**config.mk**
```make
export PLATFORM = ihp-sg13g2
export DESIGN_NAME = uart_rx_top
export DESIGN_NICKNAME = d
export VERILOG_FILES = /design/src/rtl/uart_rx_top.sv
export SDC_FILE = /design/constraint.sdc
export NUM_CORES = 1
export LEC_CHECK = 0
export BUFFER_PORTS_ARGS = -buffer_cell sg13g2_buf_1
export CAP_MARGIN = 20
export CORE_ASPECT_RATIO = 0.7
export CORE_UTILIZATION = 63
export CTS_BUF_LIST = sg13g2_buf_4
export CTS_CLUSTER_DIAMETER = 100
export DETAILED_ROUTE_END_ITERATION = 10
export PLACE_DENSITY = 0.85
export SYNTH_ARGS = -nofsm -noshare
export SYNTH_HDL_FRONTEND = slang
export SYNTH_SLANG_ARGS = --single-unit
```
**constraint.sdc**
```tcl
create_clock -name clk_i -period 2.55 [get_ports clk_i]
set_clock_uncertainty 0.05 [all_clocks]
set_input_delay 0.3825 -clock clk_i [delete_from_list [all_inputs] [get_ports clk_i]]
set_output_delay 0.3825 -clock clk_i [all_outputs]
set_load 0.005 [all_outputs]
```
**src/rtl/uart_rx_top.sv**
```systemverilog
// UART receiver: 2-flop line synchroniser, oversampling 8N1 deserialiser and
// a first-word-fall-through receive FIFO read through the bus data register.
module uart_rx_top #(
  parameter int FIFO_DEPTH = 32
) (
  input  logic        clk_i,
  input  logic        rstn_i,
  input  logic        UART_Kontrol_Yazmaci_rx_Active,
  input  logic        UART_Veri_Okuma_Yazmaci_enable,
  input  logic [15:0] baud_div,
  input  logic        uart_rx_i,
  output logic [7:0]  UART_Veri_Okuma_Yazmaci_rdata,
  output logic        UART_Durum_Yazmaci_rx_full,
  output logic        UART_Durum_Yazmaci_rx_empty,
  output logic        rx_frame_err_o,
  output logic        rx_overrun_o
);

  localparam int AW = $clog2(FIFO_DEPTH);

  typedef enum logic [1:0] {IDLE, START, DATA, STOP} state_t;

  state_t      state, state_nx;
  logic        sync1, rx_s;
  logic        prev_high;
  logic [15:0] cnt;
  logic [15:0] half_m1, full_m1;
  logic [2:0]  bit_idx;
  logic [7:0]  shreg;
  logic        cnt_clr, shift_en, push, frame_err;

  logic [7:0]  mem [FIFO_DEPTH];
  logic [AW:0] wr_ptr, rd_ptr;
  logic        full, empty, pop, push_ok, overrun;

  assign half_m1 = (baud_div >> 1) - 16'd1;
  assign full_m1 = baud_div - 16'd1;

  always_ff @(posedge clk_i or negedge rstn_i) begin
    if (!rstn_i) begin
      sync1 <= 1'b1;
      rx_s  <= 1'b1;
    end else begin
      sync1 <= uart_rx_i;
      rx_s  <= sync1;
    end
  end

  always_ff @(posedge clk_i or negedge rstn_i) begin
    if (!rstn_i) state <= IDLE;
    else         state <= state_nx;
  end

  always_comb begin
    state_nx  = state;
    cnt_clr   = 1'b0;
    shift_en  = 1'b0;
    push      = 1'b0;
    frame_err = 1'b0;
    if (!UART_Kontrol_Yazmaci_rx_Active) begin
      state_nx = IDLE;
      cnt_clr  = 1'b1;
    end else begin
      case (state)
        IDLE: begin
          cnt_clr = 1'b1;
          // A start needs a high-to-low transition, so a held break cannot retrigger.
          if (prev_high && !rx_s) state_nx = START;
        end
        START: begin
          if (cnt == half_m1) begin
            cnt_clr  = 1'b1;
            state_nx = rx_s ? IDLE : DATA;
          end
        end
        DATA: begin
          if (cnt == full_m1) begin
            cnt_clr  = 1'b1;
            shift_en = 1'b1;
            if (bit_idx == 3'd7) state_nx = STOP;
          end
        end
        STOP: begin
          if (cnt == full_m1) begin
            cnt_clr  = 1'b1;
            state_nx = IDLE;
            if (rx_s) push = 1'b1;
            else      frame_err = 1'b1;
          end
        end
        default: state_nx = IDLE;
      endcase
    end
  end

  always_ff @(posedge clk_i or negedge rstn_i) begin
    if (!rstn_i) begin
      cnt       <= '0;
      bit_idx   <= '0;
      shreg     <= '0;
      prev_high <= 1'b0;
    end else begin
      cnt       <= cnt_clr ? '0 : cnt + 16'd1;
      prev_high <= (state == IDLE) && rx_s;
      if (state != DATA)  bit_idx <= '0;
      else if (shift_en)  bit_idx <= bit_idx + 3'd1;
      if (shift_en)       shreg   <= {rx_s, shreg[7:1]};
    end
  end

  assign empty   = (wr_ptr == rd_ptr);
  assign full    = (wr_ptr[AW] != rd_ptr[AW]) && (wr_ptr[AW-1:0] == rd_ptr[AW-1:0]);
  assign pop     = UART_Veri_Okuma_Yazmaci_enable && !empty;
  // When full, a same-cycle pop frees the slot the push lands in.
  assign push_ok = push && (!full || pop);
  assign overrun = push && full && !pop;

  always_ff @(posedge clk_i) begin
    if (push_ok) mem[wr_ptr[AW-1:0]] <= shreg;
  end

  always_ff @(posedge clk_i or negedge rstn_i) begin
    if (!rstn_i) begin
      wr_ptr         <= '0;
      rd_ptr         <= '0;
      rx_frame_err_o <= 1'b0;
      rx_overrun_o   <= 1'b0;
    end else begin
      if (push_ok) wr_ptr <= wr_ptr + (AW+1)'(1);
      if (pop)     rd_ptr <= rd_ptr + (AW+1)'(1);
      rx_frame_err_o <= frame_err;
      rx_overrun_o   <= overrun;
    end
  end

  assign UART_Veri_Okuma_Yazmaci_rdata = empty ? 8'h00 : mem[rd_ptr[AW-1:0]];
  assign UART_Durum_Yazmaci_rx_full    = full;
  assign UART_Durum_Yazmaci_rx_empty   = empty;

endmodule

```
### After elaboration in Yosys (flattened, before gate mapping)

Memory sizes are Yosys's and may differ from the RTL's.
Cells that the tools add are included.

* order comparisons: 0
* reduce and logical (&&, ||, !) cells: 16
* shifts and indexed selects: 0
* divide/modulo/power cells: 0
* multipliers: 0
* mux-type cells: 28
* add/sub/neg operators: 6
* bitwise operators: 0
* eq/ne operators: 15

Operators by type and width (number)
* 16-bit equality test: 2
* 16-bit by 1-bit adder with 16-bit output, second input constant: 1
* 16-bit 2-to-1 mux: 1
* 15-bit by 1-bit subtractor with 16-bit output, second input constant: 1
* 16-bit by 1-bit subtractor with 16-bit output, second input constant: 1
* 1-bit 2-to-1 mux: 15
* 3-bit inequality test, second input constant: 5
* 2-bit 2-to-1 mux: 7
* 6-bit by 1-bit adder with 6-bit output, second input constant: 2
* 8-bit 2-to-1 mux: 1
* 2-bit case mux with 4 select lines: 1
* 1-bit logical AND: 7
* 6-bit equality test: 1
* 3-bit 2-to-1 mux: 2
* 5-bit equality test: 1
* 5-bit AND reduction: 1
* 2-bit equality test, second input constant: 2
* 1-bit logical NOT: 4
* 3-bit by 1-bit adder with 3-bit output, second input constant: 1
* 3-bit equality test, second input constant: 1
* 1-bit case mux with 3 select lines: 1
* 2-bit by 1-bit equality test with 1-bit output, second input constant: 1
* 2-bit logical NOT: 1
* 2-bit inequality test, second input constant: 1
* other kinds (4): 4

* memories kept: 1
* bits in latches: 0
* memory bits (writable): 256
* output and inout port bits: 12
* input port bits: 21
* word-level logic and storage cells: 77
* flip-flop bits (word level): 46
* ROM bits: 0

Memories
* mem: words 32, bits a word 8, read ports 1, clocked after memory_dff 0, write ports 1, line 32 `logic [7:0] mem [FIFO_DEPTH];`

### Depth between registers and ports, before layout

Gate-level depths: netlist of the first run.

* depth after elaboration: 8
* depth in mapped cells: 12

### Worst setup path before layout of the first run

OpenSTA, ideal clock, no wires.

* path kind: input -> register
* from: input baud_div[2]
* to: memory mem[16][0]
* arrival: 1.968 ns
* stages on the path: 12
* setup slack: 0.410 ns
* cell sequence: buf_16 or4_2 buf_4 nor4_2 mux2_2 a21oi_2 o21ai_1 buf_8 buf_16 nor4_2 buf_8 mux2_1

* cells in the longest elaborated chain, start to end: 8

RTL lines
* start: declaration: line 10 `input logic [15:0] baud_div,`
* 16-bit by 1-bit subtractor with 16-bit output: line 37 `assign full_m1 = baud_div - 16'd1;`
* 16-bit equality test: line 84 `if (cnt == full_m1) begin`
* 1-bit 2-to-1 mux: line 84
* 1-bit 2-to-1 mux: line 64 `case (state)`
* 1-bit 2-to-1 mux: line 60 `if (!UART_Kontrol_Yazmaci_rx_Active) begin`
* 1-bit logical AND: line 115 `assign push_ok = push && (!full || pop);`
* 1-bit 2-to-1 mux: line 119 `if (push_ok) mem[wr_ptr[AW-1:0]] <= shreg;`
* 1-bit 2-to-1 mux (not written as such): line 119
* end: declaration: line 32

No other way between the ends.

### Final worst setup path of the first run

* from: register rd_ptr[0]
* to: output UART_Veri_Okuma_Yazmaci_rdata[3]

* cells in the longest elaborated chain, start to end: 2
* elaborated cells on any way between the ends: 3

RTL lines
* start: declaration: line 33 `logic [AW:0] wr_ptr, rd_ptr;`
* start signal: assignment: line 130 `if (pop) rd_ptr <= rd_ptr + (AW+1)'(1);`
* memory read 32 x 8 bit or 6-bit equality test (tied branches)
* 8-bit 2-to-1 mux *: line 136 `assign UART_Veri_Okuma_Yazmaci_rdata = empty ? 8'h00 : mem[rd_ptr[AW-1:0]];`
* end: declaration: line 12 `output logic [7:0] UART_Veri_Okuma_Yazmaci_rdata,`

Mark *: on every way between the ends. The rest lies on a longest branch, timed or not.

==> impl_metrics.toml, run 1 <==
[run_status]
outcome = "completed"

[yosys]
ys.flop_type = "dfrbpq_1"
yosysSeqAreaShare_pct = 50.5
synth_area_mm2 = 0.0293
synth-simple-area-share_pct = 10.2
synth_warnings = 1
synth_compound_area_share_pct = 1.42
ys_types = 41
muxShareOfSynthArea_pct = 27.8
synthCells = 1198
synth_comb_area_leader = "multiplexers"
synth.avg_cell_area_um2 = 24.4
ys_ff_latch = 302
synth_xor_area_share_pct = 2.58

[timing]
rsz0062_at_grt = "no"
min_period_over_period_pct = 95.8
max_slew.worst_pin.slew_ns = 0.470
layout_min_cycle_time_ns = 2.44
fmax_mhz = 409
setup_viol = 0
finalHoldViolCount = 0
max_slew_margin_pct = 81.3
drv_slew = 0
tns_ns = 0
drv_fanout = 0

[final_layout]
final_util_pct = 68.4
antenna_cells = 0
finalNetCount = 1561
stdcell_count = 1541
drive_gt1_share_pct = 9.93
area_delta_synth_final_pct = 6.79
fill_cells = 1952

[floorplan]
coreArea_mm2 = 0.0457
fp.dieH_um = 215
row_count = 47
dieArea_mm2 = 0.0630
die_w_um = 293
initial_core_util_pct = 64.0
n_tap_cell = 0
ios = 33

[min_path]
min_path_cells = 2
min_path_type = "in2reg"

[global_route]
grt-ovfl-total = 0
grt_pass1_wl_mm = 75.4
grt_pass1_vias = 10600
grt_usage_pct = 10.3
antenna_found_initial = 0
grt_start_max_net_pins = 9

[drt]
metal2_length_mm = 24.2
wl_per_cell_um = 31.8
drtPass1Iterations = 4
ant_nets = 0
drc_errors = 0
routed_wl_mm = 49.1
drtIter0Drc = 471
vias_per_cell = 6.25
wl_metal4_um = 707
dr_wl_metal3_mm = 24.1
via_count = 9624

[clock_network]
cts_buffer_depth = 3
clkTransAtPathRegs_ns = 0.06
numCtsBuffers = 47
clk_latency_ns = 0.42
htree_num_levels = 3
cts_tree = "built"
cts-root-buf = "buf_4"
cts.sinks = 302

[pwr]
p_clk_share_pct = 16.8
p_sw_w = 0.00176
total_power_w = 0.0104
powerDensity_mw_per_mm2 = 332
p_int_w = 0.00860
combPwrFrac_pct = 20.5
switching_share_pct = 17.0
seq_power_share_pct = 62.7
leakage_nw = 1070
vdd_drop_max_mv = 5.10

[setup_path]
critPathCaptureType = "primary output"
worst-endpoint-arrival_ns = 2.01
r2r_setup_slack_ns = 0.42
worstPathRequired_ns = 2.12
critPathMaxFanout = 7
worstSetupStartpointType = "flip-flop"
ff2ff_path_depth = 10
critical_path_class = "reg2out"

[placed_design]
dpl.cell_count = 1490
portBuffers = 32
gp_congestion = 0.489
place_hpwl_mm = 37.7

[run]
maxCapViolCount = 0
layout by cell type (no fill, tap or decap), types with 7 or more instances in the layout:
cell type / count
nand3b_1: 7
nor4_2: 40
nor3_1: 28
tiehi: 256
dfrbpq_1: 301
nand3_1: 18
a21oi_1: 17
a22oi_1: 7
mux4_1: 80
nand2_1: 65
inv_1: 18
buf_4: 53
nand2b_1: 24
o21ai_1: 13
and2_1: 10
buf_2: 47
xor2_1: 23
nand4_1: 9
nor4_1: 11
nor2_1: 31
mux2_1: 278
nor2b_1: 16
xnor2_1: 29
buf_1: 129
flip-flops by register name (all words and copies together), names as in the netlist:
signal	flops
cnt	16
rx_frame_err_o	1
prev_high	1
rd_ptr	6
state	2
rx_overrun_o	1
sync1	1
rx_s	1
shreg	8
bit_idx	3
wr_ptr	6
mem	256
synthesized netlist by cell type, types with 4 or more instances:
cell type	instances	area [um^2]
a21oi_1	17	154
a22oi_1	7	75.9
and2_1	10	90.7
buf_1	73	530
buf_16	5	227
buf_2	4	36.3
buf_4	20	290
buf_8	41	967
dfrbpq_1	302	14800
inv_1	18	98.0
mux2_1	278	5040
mux4_1	80	3050
nand2_1	65	472
nand2b_1	24	218
nand3_1	18	163
nand3b_1	7	88.9
nand4_1	9	98.0
nor2_1	31	225
nor2b_1	16	145
nor3_1	28	254
nor4_1	12	131
nor4_2	39	849
o21ai_1	13	118
xnor2_1	29	421
xor2_1	23	334
path summary, 6_finish.rpt:
| path | from | end |
|---|---|---|
| worst min-delay path | UART_Veri_Okuma_Yazmaci_enable | rx_overrun_o |
| worst max register to register | cnt[4] | mem[14][4] |
| min in group asynchronous | rstn_i | prev_high |
| worst max-delay path | rd_ptr[0] | UART_Veri_Okuma_Yazmaci_rdata[3] |
| worst min register to register | sync1 | rx_s |
| max in group asynchronous | rstn_i | wr_ptr[3] |
power by group through the flow:
stage / registers (W) / clock network, W / logic [W]
6_report: 0.00650 / 0.00174 / 0.00213
5_1_grt: 0.00649 / 0.00191 / 0.00219
4_1_cts: 0.00650 / 0.00174 / 0.00211
3_5_place_dp: 0.00660 / 0 / 0.00210
3_3_place_gp: 0.00660 / 0 / 0.00209
2_1_floorplan: 0.00654 / 0 / 0.00190
layer usage:
metal   up-vias  part of all wire (%)  GRT usage [%]
Metal2     4443                    49           22.8
Metal4        3                   1.4         0.0763
Metal1     5044                     -              -
Metal5        -                 0.051              0
Metal3      134                    49           18.7
worst max-delay path: stages (launching register included):
cell and delay, ns:
dfrbpq_1 0.32, buf_2 0.20, buf_1 0.26, mux4_1 0.33, mux4_1 0.25, nand2_1 0.07, a21oi_1 0.07, buf_1 0.09
logic make-up after synthesis:
family,count (synthesis)
buf+inv,163
xor+xnor,52
other cells,1
compound gates,42
simple gates,278
mux,360
flops,302
timing repair:
action | in CTS | in global routing
endpoints found under the setup margin | 0 | 8
setup buffers | 0 | 0
endpoints found under the hold margin | 0 | 1
hold buffers | 0 | 1
gates resized for setup | 0 | 8
cell type report:
type	instances	area (um^2)	area share, %
sequential	302	14800	47.3
clock buffer	49	711	2.28
timing repair buffer	183	1480	4.75
multi-input combinational	732	12300	39.4
clock inverter	1	7.26	0.0232
inverter	18	98.0	0.313
tie	256	1860	5.94
stage by stage:
stage | setup slack, ns | instance area [um^2] | hold slack, ns
3_3_place_gp | 0.0788 | 30500 | 0.139
6_report | 0.108 | 31300 | 0.0957
3_5_place_dp | 0.0121 | 30500 | 0.143
2_1_floorplan | 0.410 | 31100 | 0.134
5_1_grt | 0.00242 | 31300 | 0.0668
4_1_cts | 0.0656 | 31200 | 0.0121
(Power assumes the default switching activity.)
==> run 2, diff against run 1 <==
--- a/config.mk
+++ b/config.mk
@@ -8,11 +8,12 @@
 export BUFFER_PORTS_ARGS = -buffer_cell sg13g2_buf_1
 export CAP_MARGIN = 20
 export CORE_ASPECT_RATIO = 0.7
-export CORE_UTILIZATION = 63
+export CORE_UTILIZATION = 35
 export CTS_BUF_LIST = sg13g2_buf_4
 export CTS_CLUSTER_DIAMETER = 100
 export DETAILED_ROUTE_END_ITERATION = 10
-export PLACE_DENSITY = 0.85
+export PLACE_DENSITY = 0.53
+export SETUP_SLACK_MARGIN = 0.4
 export SYNTH_ARGS = -nofsm -noshare
 export SYNTH_HDL_FRONTEND = slang
 export SYNTH_SLANG_ARGS = --single-unit
==> constraint.sdc (replaced) <==
create_clock -name clk_i -period 2.4 [get_ports clk_i]
set_clock_uncertainty 0.05 [all_clocks]
set_input_delay 0.36 -clock clk_i [delete_from_list [all_inputs] [get_ports clk_i]]
set_output_delay 0.36 -clock clk_i [all_outputs]
set_load 0.005 [all_outputs]
==> impl_metrics.toml, run 2 (synthesis results as in run 1) <==
[run_status]
outcome = "completed"

[global_route]
busiest_layer = "Metal3"
antenna_found_initial = 0
grt_pass1_vias = 10700
grt_pass1_wl_mm = 80.0
grt_usage_pct = 6.63
grt_start_max_net_pins = 9
metal4_usage_pct = 0.0397
grtUsagemetal3_pct = 13.2
use_metal2_pct = 13.1
grt-ovfl-total = 0

[final_layout]
final_common_cell = "dfrbpq_1"
final_cell_mix = "289 x dfrbpq_1, 278 x mux2_1, 256 x tiehi, 121 x buf_1, 80 x mux4_1"
finalNetCount = 1585
antenna_cells = 0
drive_gt1_share_pct = 13.5
area_delta_synth_final_pct = 10.9
stdcell_count = 1565
largest_reg_flops = 256

[setup_path]
slowest_stage = "mux4_1"
crit_family = "multiplexers"
critPathCaptureType = "primary output"
cp_cell_sequence = "buf_8 -> buf_8 -> buf_8 -> mux4_1 -> mux4_1 -> nand2b_1 -> a21oi_1 -> buf_1"
critical_path_class = "reg2out"
worstSetupStartpointType = "flip-flop"
worstPathRequired_ns = 1.99
crit_path_max_incr_delay_ns = 0.25
worst-endpoint-arrival_ns = 1.67
crit_top_cell = "buf_8"
critPathBufInv = 4
critPathMaxFanout = 8

[drt]
vias_per_cell = 6.09
ant_nets = 0
drtPass1Iterations = 4
drc_errors = 0
drtIter0Drc = 315
via_count = 9530
wl_per_cell_um = 34.3
routed_wl_mm = 53.6

[pwr]
seq_power_share_pct = 60.6
vdd_drop_max_mv = 3.98
p_clk_share_pct = 16.9
powerDensity_mw_per_mm2 = 351
switching_share_pct = 17.6
p_int_w = 0.00938
p_sw_w = 0.00200
combPwrFrac_pct = 22.6
leakage_nw = 3280
total_power_w = 0.0114

[timing]
fmax_mhz = 480
whs_ns = 0.0918
max_slew.worst_pin.slew_ns = 0.382
worst_slack_ns = 0.318
rsz0062_at_grt = "yes"
drv_slew = 0
finalHoldViolCount = 0
min_period_over_period_pct = 86.8
drv_fanout = 0
layout_min_cycle_time_ns = 2.08
setup_viol = 0
max_slew_margin_pct = 84.8

[clock_network]
cts.sinks = 302
cts-root-buf = "buf_4"
clk_latency_ns = 0.44
numCtsBuffers = 47
cts_buffer_depth = 3
clkTransAtPathRegs_ns = 0.06
cts_tree = "built"
htree_num_levels = 3

[placed_design]
gp_congestion = 0.452
portBuffers = 32
dp_slack_ns = -0.0907
place_hpwl_mm = 40.1
dpl.cell_count = 1500

[floorplan]
dieArea_mm2 = 0.105
fp.dieH_um = 277
ios = 33
initial_core_util_pct = 35.6
row_count = 63
coreArea_mm2 = 0.0822
n_tap_cell = 0
die_w_um = 381

[min_path]
min_path_type = "in2reg"

[run]
maxCapViolCount = 0
==> run 2: cell count changes in the layout (fill, tap and decap cells not counted), sizes merged <==
| cell | previous run | this run |
|---|---|---|
| buf | 231 | 255 |
==> run 2: cell type report <==
| type | instances | area [um^2] |
|---|---|---|
| flip-flops and latches | 302 | 14800 |
| tie cells | 256 | 1860 |
| clock buffers | 49 | 711 |
| inverters | 18 | 98.0 |
| clock inverters | 1 | 7.26 |
| repair buffers | 207 | 2590 |
| fillers | 4886 | 49700 |
| multi-input cells | 732 | 12400 |
==> run 2: through the flow <==
step	cell area, um^2	setup TNS [ns]	utilization, %
floorplan	31200	0	-
global placement	31000	-0.0578	37.8
detailed placement	31000	-2.09	37.8
CTS	32200	0	39.2
global route	32500	0	39.5
finish	32500	0	39.5
==> run 2: path summary, 6_finish.rpt <==
check	slack (ns)	start	endpoint	cells after the start
worst max-delay path	0.32	rd_ptr[0]	UART_Veri_Okuma_Yazmaci_rdata[2]	8
worst min-delay path	0.09	UART_Veri_Okuma_Yazmaci_enable	rx_overrun_o	2
worst max register to register	0.51	cnt[15]	mem[15][0]	11
worst min register to register	0.15	sync1	rx_s	0
max in group asynchronous	1.58	rstn_i	cnt[1]	3
min in group asynchronous	0.16	rstn_i	bit_idx[0]	1
==> run 2: timing repair <==
item	CTS	global route
endpoints found under the setup margin	246	280
setup buffers	4	10
endpoints found under the hold margin	1	0
pin swaps	3	13
gates resized for setup	67	31
hold buffers	1	0
==> run 2: layer usage <==
| metal | share of wire [%] | wire (um) | up-vias |
|---|---|---|---|
| Metal1 | - | - | 5094 |
| Metal2 | 45 | 24300 | 4359 |
| Metal3 | 54 | 28800 | 74 |
| Metal4 | 0.80 | 430 | 3 |
| Metal5 | 0.23 | 123 | - |
==> run 2: worst reg2reg max path, stage delays in order (launching register included) <==
cell and delay, ns:
dfrbpq_2 0.21, xor2_1 0.13, mux2_1 0.14, nand4_1 0.16
a221oi_1 0.18, buf_2 0.13, nand2_2 0.06, buf_8 0.11
buf_16 0.09, nor4_2 0.19, buf_8 0.16, mux2_1 0.17
==> run 2: power by group through the flow <==
stage	registers [W]	logic, W	clock network [W]
2_1_floorplan	0.00695	0.00202	0
3_3_place_gp	0.00699	0.00231	0
3_5_place_dp	0.00699	0.00232	0
4_1_cts	0.00688	0.00257	0.00197
5_1_grt	0.00689	0.00268	0.00215
6_report	0.00689	0.00257	0.00192
